`src/rtl/vdac_ctrl_pkg.sv`:
```
// Shared types and default constants for the phase-sync PLL reference DAC tracking controller.
package vdac_ctrl_pkg;

    typedef enum logic [1:0] {
        IDLE = 2'd0,
        WAIT = 2'd1,
        STEP = 2'd2
    } vdac_state_e;

    localparam int unsigned VDAC_CODE_W       = 10;
    localparam int unsigned VDAC_CODE_INIT    = 450;
    localparam int unsigned VDAC_WAIT_CYC     = 4;
    localparam int unsigned VDAC_LOCK_TOGGLES = 8;
    localparam int unsigned VDAC_UNLOCK_RUN   = 4;
    localparam int unsigned VDAC_CNT_W        = 8;

    typedef logic [VDAC_CODE_W-1:0] vdac_code_t;
    typedef logic [VDAC_CNT_W-1:0]  vdac_cnt_t;

    // Increment that sticks at lim instead of wrapping.
    function automatic vdac_cnt_t cnt_sat_inc(input vdac_cnt_t val, input vdac_cnt_t lim);
        return (val >= lim) ? lim : val + vdac_cnt_t'(1);
    endfunction

endpackage

```
`src/rtl/vdac_sync2.sv`:
```
// Two-flop synchronizer for the asynchronous comparator output, reset to 0.
module vdac_sync2 (
    input  logic DACCLK,
    input  logic RESET,
    input  logic d_i,
    output logic q_o
);

    logic [1:0] sync_q;

    always_ff @(posedge DACCLK or posedge RESET) begin
        if (RESET) begin
            sync_q <= 2'b00;
        end else begin
            sync_q <= {sync_q[0], d_i};
        end
    end

    assign q_o = sync_q[1];

endmodule

```
`src/rtl/vdac_track_ctrl.sv`:
```
// Reference DAC tracking controller: bang-bang stepping, code mirror, lock and saturation flags.
// Define VDAC_LOCK_FREEZE_EN to stop stepping while LOCKED is high.
module vdac_track_ctrl
    import vdac_ctrl_pkg::*;
#(
    parameter int unsigned CODE_W       = VDAC_CODE_W,
    parameter int unsigned CODE_INIT    = VDAC_CODE_INIT,
    parameter int unsigned WAIT_CYC     = VDAC_WAIT_CYC,
    parameter int unsigned LOCK_TOGGLES = VDAC_LOCK_TOGGLES,
    parameter int unsigned UNLOCK_RUN   = VDAC_UNLOCK_RUN
) (
    input  logic              DACCLK,
    input  logic              RESET,
    input  logic              START,
    input  logic              PHE_SIG,
    output logic              EN,
    output logic              IN,
    output logic [CODE_W-1:0] DAC_CODE,
    output logic              LOCKED,
    output logic              SAT,
    output logic              BUSY
);

    localparam int unsigned       WCNT_W     = $clog2(WAIT_CYC);
    localparam logic [WCNT_W-1:0] WAIT_LAST  = WCNT_W'(WAIT_CYC - 1);
    localparam logic [CODE_W-1:0] CODE_RST   = CODE_W'(CODE_INIT);
    localparam logic [CODE_W-1:0] CODE_MAX   = {CODE_W{1'b1}};
    localparam vdac_cnt_t         LOCK_LIM   = vdac_cnt_t'(LOCK_TOGGLES);
    localparam vdac_cnt_t         UNLOCK_LIM = vdac_cnt_t'(UNLOCK_RUN);

    vdac_state_e       state_q, state_d;
    logic [WCNT_W-1:0] wait_cnt_q, wait_cnt_d;
    logic              en_q, en_d;
    logic              in_q, in_d;
    logic [CODE_W-1:0] code_q, code_d;
    logic              locked_q, locked_d;
    logic              sat_q, sat_d;
    logic              busy_q, busy_d;
    vdac_cnt_t         rev_cnt_q, rev_cnt_d;
    vdac_cnt_t         run_cnt_q, run_cnt_d;
    logic              prev_dir_q, prev_dir_d;
    logic              prev_vld_q, prev_vld_d;

    logic phe_s;
    logic decide;
    logic dir;
    logic at_bound;
    logic freeze;

    vdac_sync2 u_sync (
        .DACCLK (DACCLK),
        .RESET  (RESET),
        .d_i    (PHE_SIG),
        .q_o    (phe_s)
    );

`ifdef VDAC_LOCK_FREEZE_EN
    assign freeze = locked_q;
`else
    assign freeze = 1'b0;
`endif

    assign dir      = phe_s;
    assign at_bound = (dir && (code_q == CODE_MAX)) || (!dir && (code_q == '0));

    // Sequencer; decide marks the last WAIT cycle, whose closing edge enters STEP.
    always_comb begin
        state_d    = state_q;
        wait_cnt_d = '0;
        decide     = 1'b0;
        if (!START) begin
            state_d = IDLE;
        end else begin
            unique case (state_q)
                IDLE: state_d = WAIT;
                WAIT: begin
                    if (wait_cnt_q == WAIT_LAST) begin
                        state_d = STEP;
                        decide  = 1'b1;
                    end else begin
                        wait_cnt_d = wait_cnt_q + WCNT_W'(1);
                    end
                end
                STEP: state_d = WAIT;
                default: state_d = IDLE;
            endcase
        end
    end

    always_comb begin
        en_d       = 1'b0;
        in_d       = in_q;
        code_d     = code_q;
        locked_d   = locked_q;
        sat_d      = sat_q;
        rev_cnt_d  = rev_cnt_q;
        run_cnt_d  = run_cnt_q;
        prev_dir_d = prev_dir_q;
        prev_vld_d = prev_vld_q;
        busy_d     = (state_d != IDLE);

        // Mirror moves on the same edge the DAC consumes the EN pulse.
        if (en_q) begin
            code_d = in_q ? code_q + CODE_W'(1) : code_q - CODE_W'(1);
        end

        if (state_d == IDLE) begin
            prev_vld_d = 1'b0;
        end

        if (decide) begin
            in_d = dir;
            if (at_bound) begin
                sat_d = 1'b1;
            end else if (!freeze) begin
                en_d  = 1'b1;
                sat_d = 1'b0;
            end

            prev_dir_d = dir;
            prev_vld_d = 1'b1;

            // The first decision after IDLE has nothing to compare against.
            if (prev_vld_q) begin
                if (dir != prev_dir_q) begin
                    rev_cnt_d = cnt_sat_inc(rev_cnt_q, LOCK_LIM);
                    run_cnt_d = vdac_cnt_t'(1);
                end else begin
                    rev_cnt_d = '0;
                    run_cnt_d = cnt_sat_inc(run_cnt_q, UNLOCK_LIM);
                end
                if (rev_cnt_d == LOCK_LIM) begin
                    locked_d = 1'b1;
                end
                if (locked_q && (run_cnt_d == UNLOCK_LIM)) begin
                    locked_d  = 1'b0;
                    rev_cnt_d = '0;
                end
            end
        end
    end

    always_ff @(posedge DACCLK or posedge RESET) begin
        if (RESET) begin
            state_q    <= IDLE;
            wait_cnt_q <= '0;
            en_q       <= 1'b0;
            in_q       <= 1'b0;
            code_q     <= CODE_RST;
            locked_q   <= 1'b0;
            sat_q      <= 1'b0;
            busy_q     <= 1'b0;
            rev_cnt_q  <= '0;
            run_cnt_q  <= '0;
            prev_dir_q <= 1'b0;
            prev_vld_q <= 1'b0;
        end else begin
            state_q    <= state_d;
            wait_cnt_q <= wait_cnt_d;
            en_q       <= en_d;
            in_q       <= in_d;
            code_q     <= code_d;
            locked_q   <= locked_d;
            sat_q      <= sat_d;
            busy_q     <= busy_d;
            rev_cnt_q  <= rev_cnt_d;
            run_cnt_q  <= run_cnt_d;
            prev_dir_q <= prev_dir_d;
            prev_vld_q <= prev_vld_d;
        end
    end

    assign EN       = en_q;
    assign IN       = in_q;
    assign DAC_CODE = code_q;
    assign LOCKED   = locked_q;
    assign SAT      = sat_q;
    assign BUSY     = busy_q;

endmodule

```
`config.mk`:
```
export PLATFORM = asap7
export DESIGN_NAME = vdac_track_ctrl
export DESIGN_NICKNAME = d
export VERILOG_FILES = /design/src/rtl/vdac_ctrl_pkg.sv /design/src/rtl/vdac_sync2.sv /design/src/rtl/vdac_track_ctrl.sv
export SDC_FILE = /design/constraint.sdc
export NUM_CORES = 1
export LEC_CHECK = 0
export BUFFER_PORTS_ARGS = -buffer_cell BUFx2_ASAP7_75t_R
export CORE_AREA = 1 1 7.5 9.3
export CORNER = WC
export CTS_BUF_LIST = BUFx16f_ASAP7_75t_R
export DETAILED_ROUTE_END_ITERATION = 16
export DIE_AREA = 0 0 8.5 10.3
export GPL_ROUTABILITY_DRIVEN = 0
export PLACE_DENSITY = 0.66
export SLEW_MARGIN = 20
export SYNTH_ARGS = -nofsm -noshare
export SYNTH_HDL_FRONTEND = slang
export SYNTH_SLANG_ARGS = --single-unit
```
`constraint.sdc`:
```
# times in ps, capacitances in fF
create_clock -name DACCLK -period 460 [get_ports DACCLK]
set_input_delay 92 -clock DACCLK [delete_from_list [all_inputs] [get_ports DACCLK]]
set_output_delay 92 -clock DACCLK [all_outputs]
set_load 5 [all_outputs]
```
==> reports/results.ini, run 1 <==
[status]
status=finished, final reports clean

[clock_tree]
cts_tree=built
clk_pin_slew_ps=14
clkSinkCount=29
cts-root-buf=BUFx16f
htree_levels=2
postCtsSetupBuffers=0
numCtsBuffers=5
clock_latency_ps=54
clockBufferDepth=2
postCtsHoldBufs=0
post_cts_resized=0

[floorplanning]
rows=30
fp.dieArea_um2=87.6
start_util_pct=43.6
io-pin-count=19
die_w_um=8.50
chipHeight_um=10.3
core_um2=52.1

[global_route]
use_m4_pct=2.90
grt_pass1_vias=1482
use_m2_pct=12.3
grt_overflow=0
grt_max_degree=30
grt_use_total_pct=6.03
use_m3_pct=12.4
grt_pass1_wl_um=670
grt-busiest-layer=M3

[worst_setup_path]
cpMostUsedCell=OR3x1
crit_type=reg2reg
rr_endpoint=DAC_CODE[7]
r2r-start=DAC_CODE[1]
reg2reg_slack_ps=38
crit_path_top_delay_cell=DFFASRHQNx1
crit_arrival_ps=444
reg2regPathDepth=5
path_cells=OR3x1 > OR4x1 > OR3x1 > AO21x1 > XNOR2x2
required_ps=482
start_kind=flop
cpPeakStageDelay_ps=120
path_delay_family=simple AND/OR/NAND/NOR gates
cp-end-kind=flop
path_max_fanout=6
cp_num_buf_inv=0

[synth]
synth_xor_area_share_pct=9.18
netlist_area_um2=22.7
yosysSeqAreaShare_pct=48.4
postSynthAreaPerCell_um2=0.147
netlist_instances=155
yosysWarnings=1
ys_ff_latch=29
synth_cell_type_count=30
yosys.area_share.simple_pct=18.8
synth_comb_area_leader=simple AND/OR/NAND/NOR gates
synth_compound_area_share_pct=13.8
synthAdderAreaFrac_pct=0.899

[detailed_routing]
drt_iter0_drc=22
viasPerCell=5.74
ant_nets=0
wirelength_um=386
vias=1543
wl_per_cell_um=1.43
drc=0
first_pass_iters=2

[timing]
fin_crit_ps=422
hold_viol_final=0
rsz0062_at_grt=false
setup_violations=0
tightestPinTransition_ps=199
tns_ps=0
relSlewSlack_pct=37.7
max_clock_freq_ghz=2.37
fin_ws_ps=37.9
timing.final.crit_share_pct=91.8
finClkSkew_ps=2.64
slew_violations=0

[flow_run]
drv_cap=0

[place]
dpl.hpwl_um=294
portBuffers=18
place_ws_ps=40.1

[layout]
antennaDiodeCount=0
multi_input_comb_area_um2=9.70
fill_cells=263
drive_above_1_share_pct=34.0
final_cell_mix=DFFASRHQNx1, TIEHIx1, INVx1, BUFx2, OA21x2
finish.utilization_pct=55.3
area_growth_pct=26.7
fin_nets=213
register_area_um2=11.0

[hold_path]
hold_depth=1
hold_path.class=in2reg
worstHoldStart=PHE_SIG
min_to=u_sync.sync_q[0]

[power_and_ir_drop]
ir_worst_vdd_mv=1.85
fin_total_pwr_uw=158
power.density_nw_per_um2=5480
power_leakage_nw=304

[per-stage QoR]
stage	hold slack, ps	area [µm²]	cells
global route	40.6	28.8	269
global placement	68.0	27.0	261
detailed placement	67.6	27.0	261
CTS	40.6	28.8	269
floorplan	67.2	24.1	183
finish	41.6	28.8	269
[logic make-up (layout without fill, tap and decap cells)]
family                   after synthesis  count (layout)
other                                  1              29
buffers and inverters                 38              64
AND/OR/NAND/NOR                       43              43
AO/OA/AOI/OAI                         30              30
adder cells (fa/ha/maj)                1               1
XOR/XNOR                              13              13
flip-flops                            29              29
[per-layer routing]
layer | routed length [µm] | up-vias
M7 | 0 | -
M6 | 0 | 0
M5 | 10 | 0
M4 | 36 | 16
M3 | 205 | 82
M2 | 133 | 863
M1 | - | 582
[how the worst max path moves through the flow]
stage                     slack, ps          end  cells past startpoint   startpoint
after global routing             23  DAC_CODE[6]                      6  DAC_CODE[1]
final                            38  DAC_CODE[7]                      5  DAC_CODE[1]
after CTS                        38  DAC_CODE[7]                      5  DAC_CODE[1]
after global placement           47  DAC_CODE[7]                      5  DAC_CODE[1]
after detailed placement         40  DAC_CODE[7]                      5  DAC_CODE[1]
after floorplan                 0.2  DAC_CODE[6]                      8   prev_dir_q
[report_power, final]
group,total (mW),internal [mW],leakage (nW),switching [mW]
registers,0.0447,0.0416,60.1,0.00309
logic,0.0269,0.0119,207,0.0148
clock network,0.0859,0.0597,37.5,0.0262
[cell type report]
class / count / area share [%]
Clock buffer: 5 / 5.57
Tie cell: 29 / 4.41
Multi-Input combinational cell: 87 / 33.7
Inverter: 30 / 4.86
Tap cell: 60 / 6.08
Timing Repair Buffer: 26 / 6.59
Clock inverter: 3 / 0.608
Sequential cell: 29 / 38.2
[synth_stat cells]
cell,n,share of area (%)
NAND2x1,3,1.2
OAI21x1,5,2.6
FAx1,1,0.90
AND5x1,3,1.5
OR2x6,1,0.77
OR4x1,2,0.90
NOR2x1,7,2.7
AO21x1,8,3.1
AO32x1,3,1.5
NAND3x1,1,0.71
DFFASRHQNx1,29,48
XNOR2x2,9,6.4
XOR2x2,4,2.8
TIEHIx1,1,0.19
AOI21x1,1,0.51
BUFx6f,1,0.64
BUFx2,7,2.2
OR5x1,1,0.51
AND3x1,4,1.5
OA21x2,10,4.5
OR5x2,1,0.58
INVx1,29,5.6
AO22x1,1,0.58
OA211x2,2,1.0
AND4x1,6,2.7
INVx2,1,0.26
OR2x2,1,0.39
AND2x2,6,2.3
OR3x1,6,2.3
NOR3x1,1,0.71
[sequential cells by signal, indices dropped and copies added (netlist names)]
name and flops:
state_q 2, DAC_CODE 10, wait_cnt_q 2, prev_vld_q 1, prev_dir_q 1, u_sync.sync_q 2
SAT 1, EN 1, BUSY 1, LOCKED 1, rev_cnt_q 4, run_cnt_q 3
No activity file was read; power rests on OpenSTA's default activity.
==> run 2: changes to the inputs <==
--- a/config.mk
+++ b/config.mk
@@ -6,11 +6,11 @@
 export NUM_CORES = 1
 export LEC_CHECK = 0
 export BUFFER_PORTS_ARGS = -buffer_cell BUFx2_ASAP7_75t_R
-export CORE_AREA = 1 1 7.5 9.3
+export CORE_AREA = 0.8 0.8 7.3 9.1
 export CORNER = WC
 export CTS_BUF_LIST = BUFx16f_ASAP7_75t_R
 export DETAILED_ROUTE_END_ITERATION = 16
-export DIE_AREA = 0 0 8.5 10.3
+export DIE_AREA = 0 0 8.1 9.9
 export GPL_ROUTABILITY_DRIVEN = 0
 export PLACE_DENSITY = 0.66
 export SLEW_MARGIN = 20
==> reports/results.ini, run 2 (synthesis results as in run 1) <==
[timing]
rsz0062_at_grt=false
tightestPinTransition_ps=200  ; +0.401 ps
relSlewSlack_pct=37.5  ; -0.13 points
timing.final.crit_share_pct=95.7  ; +3.9 points
hold_viol_final=0  ; unchanged
setup_violations=0  ; unchanged
slew_violations=0  ; unchanged
finClkSkew_ps=2.82  ; +0.182 ps
max_clock_freq_ghz=2.27  ; -4.1%
hold_ws_ps=40.7  ; -0.934 ps
fin_crit_ps=440  ; +18.1 ps
tns_ps=0  ; unchanged

[layout]
area_growth_pct=26.4
fill_cells=271  ; +3.0%
final_cell_mix=DFFASRHQNx1, TIEHIx1, INVx1, BUFx2, OA21x2
antennaDiodeCount=0  ; unchanged
fin_nets=212  ; -0.47%
finish.utilization_pct=54.7  ; -0.60 points
drive_above_1_share_pct=33.2  ; -0.80 points
largest_reg_flops=10  ; unchanged
final_cells=268  ; -0.37%

[worst_setup_path]
crit_type=reg2reg
cp-end-kind=flop
crit_path_top_delay_cell=DFFASRHQNx1
path_delay_family=flip-flops
cp_num_buf_inv=1  ; +1
path_cells=FAx1 > INVx1 > OR4x1 > OR3x1 > AO21x1 > XNOR2x2
path_max_fanout=5  ; -1
cpPeakStageDelay_ps=117  ; -3 ps
crit_arrival_ps=461  ; +17 ps
start_kind=flop
required_ps=481  ; about the same

[detailed_routing]
viasPerCell=5.62  ; -2.1%
wl_per_cell_um=1.44  ; +0.11%
ant_nets=0  ; unchanged
drc=0  ; unchanged
vias=1505  ; -2.5%
wirelength_um=385  ; -0.26%
drt_iter0_drc=51  ; +130%
first_pass_iters=2  ; unchanged

[floorplanning]
fp.dieArea_um2=80.2  ; -8.4%
chipHeight_um=9.90  ; -3.9%
start_util_pct=43.3  ; -0.36 points
core_um2=52.5  ; +0.84%
io-pin-count=19  ; unchanged
die_w_um=8.10  ; -4.7%
rows=30  ; unchanged

[global_route]
grt_overflow=0  ; unchanged
grt_pass1_vias=1474  ; -0.54%
grt_max_degree=30  ; unchanged
grt_use_total_pct=6.27  ; +0.24 points
grt_pass1_wl_um=641  ; -4.3%

[place]
dp.cells=260  ; -0.38%
dpl.hpwl_um=292  ; -0.88%
portBuffers=18  ; unchanged

[power_and_ir_drop]
p_sw_uw=43.8  ; -0.72%
power_leakage_nw=303  ; -0.46%
p_int_uw=113  ; about the same
pwr-share-seq_pct=28.5  ; about the same
fin_total_pwr_uw=157  ; -0.19%
power.density_nw_per_um2=5480  ; about the same
ir_worst_vdd_mv=2.37  ; +28%
combPwrFrac_pct=16.9  ; -0.2 points
p_sw_share_pct=27.8  ; -0.15 points
clockPowerShare_pct=54.6  ; about the same

[clock_tree]
clock_latency_ps=54  ; about the same
numCtsBuffers=5  ; unchanged
cts-root-buf=BUFx16f
cts_tree=built
postCtsSetupBuffers=0  ; unchanged
htree_levels=2  ; unchanged
clkSinkCount=29  ; unchanged
clk_pin_slew_ps=13  ; about the same
post_cts_resized=0  ; unchanged
clockBufferDepth=2  ; unchanged
postCtsHoldBufs=0  ; unchanged

[flow_run]
drv_cap=0  ; unchanged

[hold_path]
hold_path.class=in2reg

[status]
status=finished, final reports clean

-- run 2: changes by cell type in the layout (fill, tap and decap cells not counted), sizes merged --
cell,before,now
BUF,31,30
-- run 2: per-stage QoR --
| stage | worst slack [ps] | instance area (µm²) |
|---|---|---|
| finish | 19.9 | 28.7 |
| CTS | 22.0 | 28.7 |
| global route | 10.6 | 28.7 |
| floorplan | 0.244 | 24.1 |
| detailed placement | 25.4 | 26.9 |
| global placement | 39.3 | 26.9 |
-- run 2: layout make-up --
| class | count | area [µm²] | share of cell area [%] |
|---|---|---|---|
| Clock buffer | 5 | 1.60 | 5.59 |
| Tap cell | 60 | 1.75 | 6.09 |
| Inverter | 30 | 1.40 | 4.88 |
| Multi-Input combinational cell | 87 | 9.70 | 33.8 |
| Tie cell | 29 | 1.27 | 4.42 |
| Clock inverter | 3 | 0.175 | 0.609 |
| Sequential cell | 29 | 11.0 | 38.3 |
| Timing Repair Buffer | 25 | 1.82 | 6.35 |
-- run 2: worst paths after layout --
path | end | slack, ps | cells past startpoint | startpoint
worst min-delay path | u_sync.sync_q[0] | 41 | 1 | PHE_SIG
worst max-delay path | DAC_CODE[6] | 20 | 6 | DAC_CODE[0]
min in group asynchronous | wait_cnt_q[1] | 91 | 2 | RESET
worst max register to register | DAC_CODE[6] | 20 | 6 | DAC_CODE[0]
max in group asynchronous | DAC_CODE[6] | 276 | 2 | RESET
worst min register to register | u_sync.sync_q[1] | 68 | 1 | u_sync.sync_q[0]
-- run 2: power by group through the flow --
stage	Sequential (mW)	Clock, mW	Combinational, mW
2_1_floorplan	0.0450	0	0.0223
5_1_grt	0.0450	0.0892	0.0281
4_1_cts	0.0448	0.0872	0.0266
6_report	0.0448	0.0859	0.0266
3_5_place_dp	0.0454	0	0.0265
3_3_place_gp	0.0452	0	0.0264
-- run 2: metal layers --
layer	share of wire (%)	wire length [µm]	global-route usage, %	vias up
M7	0	0	0	-
M6	0	0	0	0
M5	2.3	9	2.23	0
M4	6.8	26	2.30	10
M3	56	214	14.5	80
M2	35	134	11.3	835
M1	-	-	-	580
-- run 2: worst register-to-register path, stage by stage, from the launching register on --
cell,delay [ps]
DFFASRHQNx1,117
FAx1,62
INVx1,40
OR4x1,64
OR3x1,46
AO21x1,34
XNOR2x2,44
